This run uses the ASAP7 PDK with modified .lib files. The gates' delay, capacitance and power values were changed, so the results differ from those of the original ASAP7. The other PDK files (.lef, .gds, wire RC) are unchanged.

===== config.mk =====
export PLATFORM = asap7
export DESIGN_NAME = mem_stage
export DESIGN_NICKNAME = d
export VERILOG_FILES = /design/src/rtl/mem_stage.sv
export SDC_FILE = /design/constraint.sdc
export NUM_CORES = 1
export LEC_CHECK = 0
export BUFFER_PORTS_ARGS = -buffer_cell BUFx2_ASAP7_75t_R
export CORE_MARGIN = 2
export CORE_UTILIZATION = 35
export CORNER = TC
export CTS_CLUSTER_SIZE = 28
export DETAILED_ROUTE_END_ITERATION = 12
export SYNTH_ARGS = -nofsm -noshare
export SYNTH_HDL_FRONTEND = slang
export SYNTH_SLANG_ARGS = --single-unit
export TC_NLDM_LIB_FILES = /design/modified/asap7sc7p5t_AO_RVT_TT_nldm_211120.lib /design/modified/asap7sc7p5t_INVBUF_RVT_TT_nldm_220122.lib /design/modified/asap7sc7p5t_OA_RVT_TT_nldm_211120.lib /design/modified/asap7sc7p5t_SIMPLE_RVT_TT_nldm_211120.lib /design/modified/asap7sc7p5t_SEQ_RVT_TT_nldm_220123.lib

===== constraint.sdc =====
# times in ps, capacitances in fF
create_clock -name clk -period 360 [get_ports clk]
set_input_delay 36 -clock clk [delete_from_list [all_inputs] [get_ports clk]]
set_output_delay 36 -clock clk [all_outputs]
set_load 2 [all_outputs]

===== src/rtl/mem_stage.sv =====
// mem_stage: MEM pipeline stage with a single-outstanding data-memory request.
//
// All state updates happen on the falling edge of clk so this stage lines up
// with the neighbouring pipeline registers.
//
// Ports
//   clk, rst_n               clock (negedge-active state), async active-low reset
//   ALU_result, Rt_data,     EX/MEM payload: byte address / ALU value, store data
//   RdAddr, MemW, MemR,      EX/MEM destination and controls
//   Mem2Reg, RegWrite
//   stall                    combinational; upstream holds while 1
//   dmem_req/we/addr/wdata   registered memory request
//   dmem_rdata, dmem_ack     memory response (ack is a one-cycle pulse)
//   ALU_result_out, MemData_out, RdAddr_out, RegWrite_out, Mem2Reg_out
//                            MEM/WB register
//   err_misalign, err_timeout  one-cycle error pulses
module mem_stage (
  input  logic        clk,
  input  logic        rst_n,
  input  logic [31:0] ALU_result,
  input  logic [31:0] Rt_data,
  input  logic [4:0]  RdAddr,
  input  logic        MemW,
  input  logic        MemR,
  input  logic        Mem2Reg,
  input  logic        RegWrite,
  output logic        stall,
  output logic        dmem_req,
  output logic        dmem_we,
  output logic [31:0] dmem_addr,
  output logic [31:0] dmem_wdata,
  input  logic [31:0] dmem_rdata,
  input  logic        dmem_ack,
  output logic [31:0] ALU_result_out,
  output logic [31:0] MemData_out,
  output logic [4:0]  RdAddr_out,
  output logic        RegWrite_out,
  output logic        Mem2Reg_out,
  output logic        err_misalign,
  output logic        err_timeout
);

  typedef enum logic {IDLE, ACCESS} state_t;

  state_t      state_q, state_d;
  logic [3:0]  cnt_q, cnt_d;
  logic        req_q, req_d;
  logic        we_q, we_d;
  logic [31:0] addr_q, addr_d;
  logic [31:0] wdata_q, wdata_d;

  // Instruction fields held for the duration of an access; the upstream
  // inputs are not re-sampled once the request is in flight.
  logic [4:0]  hrd_q, hrd_d;
  logic        hrw_q, hrw_d;
  logic        hm2r_q, hm2r_d;
  logic        hread_q, hread_d;

  logic [31:0] wb_alu_q, wb_alu_d;
  logic [31:0] wb_md_q, wb_md_d;
  logic [4:0]  wb_rd_q, wb_rd_d;
  logic        wb_rw_q, wb_rw_d;
  logic        wb_m2r_q, wb_m2r_d;
  logic        emis_q, emis_d;
  logic        eto_q, eto_d;

  logic mem_op, aligned;
  assign mem_op  = MemR | MemW;
  assign aligned = (ALU_result[1:0] == 2'b00);

  always_comb begin
    state_d  = state_q;
    cnt_d    = cnt_q;
    req_d    = req_q;
    we_d     = we_q;
    addr_d   = addr_q;
    wdata_d  = wdata_q;
    hrd_d    = hrd_q;
    hrw_d    = hrw_q;
    hm2r_d   = hm2r_q;
    hread_d  = hread_q;
    wb_alu_d = wb_alu_q;
    wb_md_d  = wb_md_q;
    wb_rd_d  = wb_rd_q;
    wb_rw_d  = wb_rw_q;
    wb_m2r_d = wb_m2r_q;
    emis_d   = 1'b0;
    eto_d    = 1'b0;
    stall    = 1'b0;

    case (state_q)
      IDLE: begin
        if (mem_op && aligned) begin
          stall    = 1'b1;
          req_d    = 1'b1;
          we_d     = MemW;           // MemR&MemW resolves to a write
          addr_d   = ALU_result;
          wdata_d  = Rt_data;
          cnt_d    = 4'd0;
          hrd_d    = RdAddr;
          hrw_d    = RegWrite;
          hm2r_d   = Mem2Reg;
          hread_d  = MemR & ~MemW;
          wb_rw_d  = 1'b0;           // bubble into WB
          state_d  = ACCESS;
        end else begin
          // Plain ALU op, or a misaligned access retired without a request.
          wb_alu_d = ALU_result;
          wb_rd_d  = RdAddr;
          wb_m2r_d = Mem2Reg;
          wb_rw_d  = mem_op ? 1'b0 : RegWrite;
          emis_d   = mem_op;
        end
      end
      ACCESS: begin
        // Ack wins over the timeout when both land on the last count.
        if (dmem_ack) begin
          wb_alu_d = addr_q;
          wb_rd_d  = hrd_q;
          wb_rw_d  = hrw_q;
          wb_m2r_d = hm2r_q;
          if (hread_q) wb_md_d = dmem_rdata;
          req_d    = 1'b0;
          state_d  = IDLE;
        end else if (cnt_q == 4'd15) begin
          wb_alu_d = addr_q;
          wb_rd_d  = hrd_q;
          wb_rw_d  = 1'b0;
          wb_m2r_d = hm2r_q;
          req_d    = 1'b0;
          eto_d    = 1'b1;
          state_d  = IDLE;
        end else begin
          stall    = 1'b1;
          cnt_d    = cnt_q + 4'd1;
          wb_rw_d  = 1'b0;
        end
      end
      default: state_d = IDLE;
    endcase
  end

  always_ff @(negedge clk or negedge rst_n) begin
    if (!rst_n) begin
      state_q  <= IDLE;
      cnt_q    <= 4'd0;
      req_q    <= 1'b0;
      we_q     <= 1'b0;
      addr_q   <= 32'd0;
      wdata_q  <= 32'd0;
      hrd_q    <= 5'd0;
      hrw_q    <= 1'b0;
      hm2r_q   <= 1'b0;
      hread_q  <= 1'b0;
      wb_alu_q <= 32'd0;
      wb_md_q  <= 32'd0;
      wb_rd_q  <= 5'd0;
      wb_rw_q  <= 1'b0;
      wb_m2r_q <= 1'b0;
      emis_q   <= 1'b0;
      eto_q    <= 1'b0;
    end else begin
      state_q  <= state_d;
      cnt_q    <= cnt_d;
      req_q    <= req_d;
      we_q     <= we_d;
      addr_q   <= addr_d;
      wdata_q  <= wdata_d;
      hrd_q    <= hrd_d;
      hrw_q    <= hrw_d;
      hm2r_q   <= hm2r_d;
      hread_q  <= hread_d;
      wb_alu_q <= wb_alu_d;
      wb_md_q  <= wb_md_d;
      wb_rd_q  <= wb_rd_d;
      wb_rw_q  <= wb_rw_d;
      wb_m2r_q <= wb_m2r_d;
      emis_q   <= emis_d;
      eto_q    <= eto_d;
    end
  end

  assign dmem_req       = req_q;
  assign dmem_we        = we_q;
  assign dmem_addr      = addr_q;
  assign dmem_wdata     = wdata_q;
  assign ALU_result_out = wb_alu_q;
  assign MemData_out    = wb_md_q;
  assign RdAddr_out     = wb_rd_q;
  assign RegWrite_out   = wb_rw_q;
  assign Mem2Reg_out    = wb_m2r_q;
  assign err_misalign   = emis_q;
  assign err_timeout    = eto_q;

endmodule

===== asap7_excerpts/config.mk =====
# Some lines of asap7/config.mk
# The design's config.mk overrides what is set with ?=.
export DONT_USE_CELLS          = *x1p*_ASAP7* *xp*_ASAP7*
export DONT_USE_CELLS          += SDF* ICG*
export IO_PLACER_H             ?= M4
export IO_PLACER_V             ?= M5
export MIN_ROUTING_LAYER       ?= M2
export MIN_CLK_ROUTING_LAYER   ?= M4
export MAX_ROUTING_LAYER       ?= M7

===== asap7_excerpts/tech.lef =====
# Some lines of asap7/lef/asap7_tech_1x_201209.lef
LAYER M2
  TYPE ROUTING ;
  DIRECTION HORIZONTAL ;
  WIDTH 0.018 ;
  PITCH 0.045 0.036 ;
END M2
LAYER M3
  TYPE ROUTING ;
  DIRECTION VERTICAL ;
  PITCH 0.036 ;
  WIDTH 0.018 ;
END M3
LAYER M4
  TYPE ROUTING ;
  DIRECTION HORIZONTAL ;
  PITCH 0.048 ;
  WIDTH 0.024 ;
END M4
LAYER M5
  TYPE ROUTING ;
  DIRECTION VERTICAL ;
  PITCH 0.048 ;
  WIDTH 0.024 ;
END M5
LAYER M6
  TYPE ROUTING ;
  DIRECTION HORIZONTAL ;
  PITCH 0.064 ;
  WIDTH 0.032 ;
END M6
LAYER M7
  TYPE ROUTING ;
  DIRECTION VERTICAL ;
  PITCH 0.064 ;
  WIDTH 0.032 ;
  TYPE ROUTING ;
  DIRECTION VERTICAL ;
END M7
# Some lines of asap7/lef/asap7sc7p5t_28_R_1x_220121a.lef
SITE asap7sc7p5t
  CLASS CORE ;
  SIZE 0.054 BY 0.270 ;
END asap7sc7p5t

===== asap7_excerpts/setRC.tcl =====
# Some lines of asap7/setRC.tcl
# kohm/um and fF/um, for estimates until the routed wires are extracted.
set_layer_rc -layer M2 -resistance 4.62311E-02 -capacitance 1.84542E-01
set_layer_rc -layer M3 -resistance 3.63251E-02 -capacitance 1.53955E-01
set_layer_rc -layer M4 -resistance 2.03083E-02 -capacitance 1.89434E-01
set_layer_rc -layer M5 -resistance 1.93005E-02 -capacitance 1.71593E-01
set_layer_rc -layer M6 -resistance 1.18619E-02 -capacitance 1.76146E-01
set_layer_rc -layer M7 -resistance 1.25311E-02 -capacitance 1.47030E-01
set_wire_rc -signal -resistance 3.23151E-02 -capacitance 1.73323E-01
set_wire_rc -clock -resistance 5.13971E-02 -capacitance 1.44549E-01

===== asap7_excerpts/modified/cells.lib =====
/* Modified .lib (not the original ASAP7 values) */
/* Excerpt of the modified library that the flow read. Cells: for some kinds of gate, the type with
   the most total area after synthesis. The tables are samples, cut to their first index points. All
   files have the units and conditions of the first. Everything else is left out. */
/* /design/modified/asap7sc7p5t_AO_RVT_TT_nldm_211120.lib (modified) */
library (asap7sc7p5t_AO_RVT_TT_nldm_211120) {
  delay_model : table_lookup;
  capacitive_load_unit (1,ff);
  leakage_power_unit : "1pW";
  time_unit : "1ps";
  voltage_unit : "1V";
  nom_voltage : 0.7;
  lu_table_template (delay_template_7x7_x1) {
    variable_1 : input_net_transition;
    variable_2 : total_output_net_capacitance;
  }
  cell (AO21x1_ASAP7_75t_R) {
    area : 0.08748;
    leakage_power () {
      value : 104.346;
    }
    pin (Y) {
      direction : output;
      function : "(A1 * A2) + (B)";
      timing () {
        related_pin : "A1";
        timing_sense : positive_unate;
        timing_type : combinational;
        cell_rise (delay_template_7x7_x1) {
          index_1 ("5, 10");
          index_2 ("0.72, 1.44");
          values ( \
            "18.6796, 22.346", \
            "19.9208, 23.5854" \
          );
        }
      }
    }
    pin (A1) {
      direction : input;
      capacitance : 0.567145;
    }
    pin (A2) {
      direction : input;
      capacitance : 0.58142;
    }
    pin (B) {
      direction : input;
      capacitance : 0.582152;
    }
  }
}
/* /design/modified/asap7sc7p5t_INVBUF_RVT_TT_nldm_220122.lib (modified) */
library (asap7sc7p5t_INVBUF_RVT_TT_nldm_211120) {
  lu_table_template (delay_template_7x7_x1) {
    variable_1 : input_net_transition;
    variable_2 : total_output_net_capacitance;
  }
  cell (BUFx2_ASAP7_75t_R) {
    area : 0.0729;
    leakage_power () {
      value : 207.368;
    }
    pin (Y) {
      direction : output;
      function : "A";
      timing () {
        related_pin : "A";
        timing_sense : positive_unate;
        timing_type : combinational;
        cell_rise (delay_template_7x7_x1) {
          index_1 ("5, 10, 20");
          index_2 ("1.44, 2.88, 5.76");
          values ( \
            "13.1971, 15.7809, 20.437", \
            "14.5824, 17.1119, 21.8533", \
            "17.0999, 19.6466, 24.282" \
          );
        }
      }
    }
    pin (A) {
      direction : input;
      capacitance : 0.65182;
    }
  }
  cell (INVx1_ASAP7_75t_R) {
    area : 0.04374;
    leakage_power () {
      value : 54.2283;
    }
    pin (Y) {
      direction : output;
      function : "!A";
      timing () {
        related_pin : "A";
        timing_sense : negative_unate;
        timing_type : combinational;
        cell_rise (delay_template_7x7_x1) {
          index_1 ("5, 10");
          index_2 ("0.72, 1.44, 2.88");
          values ( \
            "7.32158, 10.4317, 16.51", \
            "9.22132, 12.3129, 18.3517" \
          );
        }
      }
    }
    pin (A) {
      direction : input;
      capacitance : 0.68812;
    }
  }
}
/* /design/modified/asap7sc7p5t_OA_RVT_TT_nldm_211120.lib (modified) */
library (asap7sc7p5t_OA_RVT_TT_nldm_211120) {
  lu_table_template (delay_template_7x7_x1) {
    variable_1 : input_net_transition;
    variable_2 : total_output_net_capacitance;
  }
  power_lut_template (power_template_7x7_x1) {
    variable_1 : input_transition_time;
    variable_2 : total_output_net_capacitance;
  }
  cell (OA21x2_ASAP7_75t_R) {
    area : 0.10206;
    leakage_power () {
      value : 199.161;
    }
    pin (Y) {
      direction : output;
      function : "(A1 * B) + (A2 * B)";
      timing () {
        related_pin : "A1";
        timing_sense : positive_unate;
        timing_type : combinational;
        cell_rise (delay_template_7x7_x1) {
          index_1 ("5, 10");
          index_2 ("1.44, 2.88");
          values ( \
            "14.0934, 16.5575", \
            "15.1096, 17.572" \
          );
        }
      }
      internal_power () {
        related_pin : "B";
        when : "(!A1 * A2)";
        rise_power (power_template_7x7_x1) {
          index_1 ("5, 10, 20");
          index_2 ("1.44, 2.88, 5.76");
          values ( \
            "0.173348, 0.181725, 0.190224", \
            "0.169653, 0.177777, 0.186493", \
            "0.165476, 0.169238, 0.178704" \
          );
        }
      }
    }
    pin (A1) {
      direction : input;
      capacitance : 0.626793;
    }
    pin (A2) {
      direction : input;
      capacitance : 0.660927;
    }
    pin (B) {
      direction : input;
      capacitance : 0.647099;
    }
  }
}
/* /design/modified/asap7sc7p5t_SIMPLE_RVT_TT_nldm_211120.lib (modified) */
library (asap7sc7p5t_SIMPLE_RVT_TT_nldm_211120) {
  lu_table_template (delay_template_7x7_x1) {
    variable_1 : input_net_transition;
    variable_2 : total_output_net_capacitance;
  }
  power_lut_template (power_template_7x7_x1) {
    variable_1 : input_transition_time;
    variable_2 : total_output_net_capacitance;
  }
  cell (AND2x2_ASAP7_75t_R) {
    area : 0.08748;
    leakage_power () {
      value : 149.786;
    }
    pin (Y) {
      direction : output;
      function : "(A * B)";
      timing () {
        related_pin : "A";
        timing_sense : positive_unate;
        timing_type : combinational;
        cell_rise (delay_template_7x7_x1) {
          index_1 ("5, 10, 20");
          index_2 ("1.44, 2.88, 5.76");
          values ( \
            "20.2102, 23.937, 30.4119", \
            "21.47, 25.1856, 31.6854", \
            "23.8711, 27.5802, 34.0634" \
          );
        }
      }
    }
    pin (A) {
      direction : input;
      capacitance : 0.405994;
    }
    pin (B) {
      direction : input;
      capacitance : 0.44211;
    }
  }
  cell (NAND2x1_ASAP7_75t_R) {
    area : 0.08748;
    leakage_power () {
      value : 132.291;
    }
    pin (Y) {
      direction : output;
      function : "(!A) + (!B)";
      timing () {
        related_pin : "A";
        timing_sense : negative_unate;
        timing_type : combinational;
        cell_rise (delay_template_7x7_x1) {
          index_1 ("5, 10, 20");
          index_2 ("0.72, 1.44, 2.88");
          values ( \
            "7.78283, 10.006, 14.3421", \
            "9.06937, 11.3655, 15.6871", \
            "11.813, 14.0659, 18.4411" \
          );
        }
      }
      internal_power () {
        related_pin : "B";
        rise_power (power_template_7x7_x1) {
          index_1 ("5, 10, 20");
          index_2 ("0.72, 1.44");
          values ( \
            "0.11052, 0.114917", \
            "0.106172, 0.109617", \
            "0.101871, 0.104492" \
          );
        }
      }
    }
    pin (A) {
      direction : input;
      capacitance : 0.910968;
    }
    pin (B) {
      direction : input;
      capacitance : 0.911105;
    }
  }
  cell (NOR2x1_ASAP7_75t_R) {
    area : 0.08748;
    leakage_power () {
      value : 94.3722;
    }
    pin (Y) {
      direction : output;
      function : "(!A * !B)";
      timing () {
        related_pin : "A";
        timing_sense : negative_unate;
        timing_type : combinational;
        cell_rise (delay_template_7x7_x1) {
          index_1 ("5, 10");
          index_2 ("0.72, 1.44, 2.88");
          values ( \
            "8.07165, 10.5117, 15.3186", \
            "9.37932, 11.8386, 16.6705" \
          );
        }
      }
    }
    pin (A) {
      direction : input;
      capacitance : 1.06144;
    }
    pin (B) {
      direction : input;
      capacitance : 1.07821;
    }
  }
  cell (OR4x1_ASAP7_75t_R) {
    area : 0.10206;
    leakage_power () {
      value : 107.481;
    }
    pin (Y) {
      direction : output;
      function : "(A) + (B) + (C) + (D)";
      timing () {
        related_pin : "A";
        timing_sense : positive_unate;
        timing_type : combinational;
        cell_rise (delay_template_7x7_x1) {
          index_1 ("5, 10, 20");
          index_2 ("0.72, 1.44, 2.88");
          values ( \
            "14.7112, 18.0528, 24.3999", \
            "16.5586, 19.8844, 26.2374", \
            "19.7359, 23.0636, 29.4249" \
          );
        }
      }
    }
    pin (A) {
      direction : input;
      capacitance : 0.709448;
    }
    pin (B) {
      direction : input;
      capacitance : 0.656707;
    }
    pin (C) {
      direction : input;
      capacitance : 0.651855;
    }
    pin (D) {
      direction : input;
      capacitance : 0.675006;
    }
  }
  cell (TIEHIx1_ASAP7_75t_R) {
    area : 0.04374;
    leakage_power () {
      value : 0.99959;
    }
    pin (H) {
      direction : output;
      function : "1";
    }
  }
}
/* /design/modified/asap7sc7p5t_SEQ_RVT_TT_nldm_220123.lib (modified) */
library (asap7sc7p5t_SEQ_RVT_TT_nldm_220123) {
  lu_table_template (delay_template_7x7) {
    variable_1 : input_net_transition;
    variable_2 : total_output_net_capacitance;
  }
  power_lut_template (passive_power_template_7x1) {
    variable_1 : input_transition_time;
  }
  cell (DFFASRHQNx1_ASAP7_75t_R) {
    area : 0.37908;
    leakage_power () {
      value : 265.471;
    }
    pin (QN) {
      direction : output;
      function : "IQN";
      timing () {
        related_pin : "CLK";
        timing_sense : non_unate;
        timing_type : rising_edge;
        cell_rise (delay_template_7x7) {
          index_1 ("5, 10");
          index_2 ("0.72, 1.44, 2.88");
          values ( \
            "45.6445, 50.2606, 57.8514", \
            "47.1795, 51.7941, 59.3901" \
          );
        }
      }
    }
    pin (CLK) {
      direction : input;
      capacitance : 0.421238;
      internal_power () {
        when : "(!D * !RESETN * !SETN * !QN)";
        rise_power (passive_power_template_7x1) {
          index_1 ("5, 10");
          values ( \
            "0.173559, 0.17167" \
          );
        }
      }
    }
    pin (D) {
      direction : input;
      capacitance : 0.511128;
    }
    pin (RESETN) {
      direction : input;
      capacitance : 0.673209;
    }
    pin (SETN) {
      direction : input;
      capacitance : 0.9823;
    }
    ff (IQN,IQNN) {
      clear : "!SETN";
      clocked_on : "CLK";
      next_state : "!D";
      preset : "!RESETN";
    }
  }
}

Results with the modified .lib:
# --- Word-level counts from Yosys, hierarchy flattened ---
# Cells that the tools add are included.
classes:
  n_addsub: 1
  bitwise_logic: 4
  n_eq_ne: 6
  reduce_logical: 7
  n_mux: 33
ops:
  columns: ["op", "count"]
  rows:
  - ["$mux W32", 3]
  - ["$pmux W32 S2", 1]
  - ["$mux W1", 17]
  - ["$mux W5", 3]
  - ["$mux W4", 3]
  - ["$pmux W5 S2", 1]
  - ["$ne A2 B2 Y1 const B", 4]
  - ["$pmux W1 S2", 4]
  - ["$pmux W4 S2", 1]
  - ["$reduce_and A2 Y1", 3]
  - ["$reduce_and A3 Y1", 2]
  - ["$add A4 B1 Y4 const B", 1]
  - ["$eq A4 B4 Y1 const B", 1]
  - ["$ne A3 B2 Y1 const B", 1]
  - ["$logic_not A2 Y1", 1]
  - ["$not A1 Y1", 2]
  - ["$and A1 B1 Y1", 1]
  - ["$logic_and A1 B1 Y1", 1]
  - ["$or A1 B1 Y1", 1]
word_totals:
  ff_bits: 152
  output_inout_bits: 140
  input_bits: 108
  elab_cells: 68

# --- Logic depth before layout (Yosys ltp) ---
depth:
  word_depth: 4
  depth_mapped: 7
  ltp_nobuf: 6

# --- The excerpt's cells in the synthesized netlist ---
synth_cells_by_type:
  columns: ["cell", "count", "area_um2"]
  rows:
  - ["DFFASRHQNx1", 152, 57.620]
  - ["OA21x2", 142, 14.493]
  - ["NAND2x1", 78, 6.823]
  - ["INVx1", 149, 6.517]
  - ["AO21x1", 67, 5.861]
  - ["AND2x2", 41, 3.587]
  - ["BUFx2", 42, 3.062]
  - ["NOR2x1", 5, 0.437]
  - ["OR4x1", 4, 0.408]
  - ["TIEHIx1", 1, 0.044]
  - ["other types (11)", 55, 5.905]
  - ["total", 736, 104.757]

Results with the modified .lib:
==> flow_metrics.py <==
metrics = {
    "route": {
        "drt-total-wl_mm": 2.97,
        "wl_per_cell_um": 1.92,
        "drt-pass1-iter-count": 4,
        "ant_nets": 0,
        "num_vias": 9116,
        "via_per_inst": 5.92,
        "drcViolationCount": 0,
        "drtIter0Drc": 247,
    },
    "grt": {
        "grt_max_degree": 65,
        "grt_overflow_total": 0,
        "grt_usage": 0.0777,
        "grt_pass1_wl_mm": 4.52,
        "first_global_vias": 8798,
    },
    "synth": {
        "synth_cell_types": 21,
        "synth_xor_area_frac": 0,
        "synth_compound_area_frac": 0.237,
        "syn_area_per_cell_um2": 0.142,
        "yosysWarnings": 1,
        "synth_fa_ha_area_frac": 0,
        "synth_comb_area_leader": "compound AO/OA/AOI/OAI gates",
        "synthSimpleGateAreaFrac": 0.114,
        "synthCells": 736,
        "ys_ff_latch": 152,
        "synth_area_um2": 105,
        "yosysSeqAreaShare": 0.550,
    },
    "placed_design": {
        "numPortBuffers": 247,
        "dpl.hpwl_mm": 2.10,
        "gp_congestion": 0.546,
        "placed_area_um2": 135,
    },
    "worst_setup_path": {
        "cpLargestDelayFamily": "flip-flops",
        "cp_slowest_cell": "DFFASRHQNx1",
        "cp_max_fo": 2,
        "critPathBufInv": 2,
        "cp-start-kind": "flip-flop",
        "worstPathArrival_ps": 421,
        "endpoint_kind": "primary output",
        "critPathKind": "reg -> out",
        "crit_chain": "OR4x1 > AOI21x1 > INVx4 > BUFx6f",
        "crit_required_ps": 324,
        "cp_slowest_stage_delay_ps": 55,
    },
    "layout": {
        "diodes": 0,
        "final_net_count": 1510,
        "multi_input_area_um2": 38.4,
        "layout_common_cells": "272 x INVx1, 269 x BUFx3, 152 x DFFASRHQNx1, 152 x TIEHIx1, 142 x OA21x2",
        "fin_util": 0.544,
        "seq_area_um2": 57.6,
        "layout-drive-gt1-share": 0.476,
        "final_common_cell": "INVx1",
        "fillers": 1680,
        "final_area_um2": 160,
        "syn2layout_area_growth_pct": 52.3,
    },
    "cts": {
        "cts_buffer_depth": 2,
        "cts_hold_buf": 0,
        "cts_root_buffer": "BUFx4",
        "clock_latency_ps": 81,
        "cts_sinks": 152,
        "cts_made_buffers": 17,
        "clkTransAtPathRegs_ps": 9,
        "cts_tree": "built",
        "h-tree-depth": 4,
    },
    "floorplan": {
        "floorplan.initialDensity": 0.358,
        "dieWidth_um": 21.3,
        "dieArea_um2": 454,
        "io_pins": 248,
        "die_y_um": 21.3,
        "core_area_um2": 293,
        "fp-row-count": 63,
    },
    "power": {
        "peakVddDrop_v": 0.00451,
        "leakage_uw": 0.150,
        "p_per_area_nw_per_um2": 11300,
    },
    "sta": {
        "max-slew-margin-rel": 0.583,
        "clock_skew_ps": 8.91,
        "hold_viol_final": 0,
        "finalWorstSetupSlack_ps": -97.2,
        "finalSetupViolCount": 140,
        "rsz0062_at_grt": "yes",
        "final-max-slew-violation-count": 0,
        "worst-slew-pin-transition_ps": 134,
    },
    "run": {
        "maxCapViolations": 0,
    },
    "status": {
        "status": "finished with violations",
        "violations": "setup timing",
    },
    "worst_hold_path": {
        "hp-class": "reg -> reg",
    },
}
routing by layer:
layer	global-route usage	vias to the layer above	wire [µm]
M1	-	3475	-
M2	0.164	4766	1090
M3	0.133	696	1260
M4	0.0612	179	485
M5	0.0301	0	129
M6	0	0	0
M7	0	-	0
state kept, by name (all words and copies together) (netlist names), 4 cells and up:
signal,cells
ALU_result_out,32
MemData_out,32
RdAddr_out,5
cnt_q,4
dmem_addr,32
dmem_wdata,32
hrd_q,5
final timing paths:
kind,from,endpoint,slack [ps],cells past startpoint
min in group asynchronous,rst_n,RdAddr_out[2],141,1
setup reg to reg,cnt_q[1],ALU_result_out[13],106,7
hold / removal,hread_q,hread_q,53,1
hold reg to reg,hread_q,hread_q,53,1
setup / recovery,cnt_q[1],stall,-97,4
max in group asynchronous,rst_n,dmem_addr[29],146,2
cell usage after synthesis:
master	n	area, µm²
OR3x1	4	0.350
OA21x2	142	14.5
OR5x1	1	0.117
TIEHIx1	1	0.0437
INVx4	1	0.0875
AOI21x1	2	0.233
OR4x1	4	0.408
NAND2x1	78	6.82
AND3x1	2	0.175
DFFASRHQNx1	152	57.6
NOR2x1	5	0.437
BUFx12f	1	0.262
AO21x2	37	3.78
AND2x2	41	3.59
BUFx2	42	3.06
BUFx6f	3	0.437
OAI21x1	1	0.117
AO32x1	1	0.117
AO21x1	67	5.86
OA211x2	2	0.233
INVx1	149	6.52
worst reg2reg max path: cells and delay by family (launching register included):
family	cells	stage delay [ps]
AO/OA/AOI/OAI	2	55
AND/OR/NAND/NOR	2	82
flip-flops	1	55
buffers and inverters	3	52
per-stage QoR:
stage / hold WS [ps] / TNS [ps] / power, µW / worst slack, ps / std cells
5_1_grt: 57.3 / -3999 / 1910 / -106 / 1541
6_report: 53.4 / -2813 / 1800 / -97.2 / 1541
2_1_floorplan: 51.8 / -833 / 985 / -49.9 / 887
3_5_place_dp: 54.3 / -2578 / 1170 / -38.7 / 1255
4_1_cts: 54.0 / -3122 / 1790 / -99.3 / 1518
3_3_place_gp: 53.8 / -2381 / 1160 / -38.1 / 1255
final cells by class:
class,count,share of cell area
multi-input combinational,387,0.240
clock inverter,163,0.0499
tie,152,0.0417
timing repair buffer,391,0.211
clock buffer,21,0.0292
sequential,152,0.361
inverter,149,0.0440
tap,126,0.0230
cell families after synthesis:
| family | Yosys count |
|---|---|
| AND/OR/NAND/NOR | 135 |
| other | 1 |
| buffers and inverters | 196 |
| AO/OA/AOI/OAI | 252 |
| flip-flops | 152 |
power breakdown:
group          internal (µW)  leakage, µW  switching [µW]
logic                    352        0.109             375
registers                411       0.0258            70.8
clock network            223       0.0159             368
what timing repair did:
action                     4_1_cts  5_1_grt
pin swaps                        2        2
resized for setup              152       18
setup endpoints to repair      140      140
setup buffers                   80       23
(Power assumes the default switching activity.)
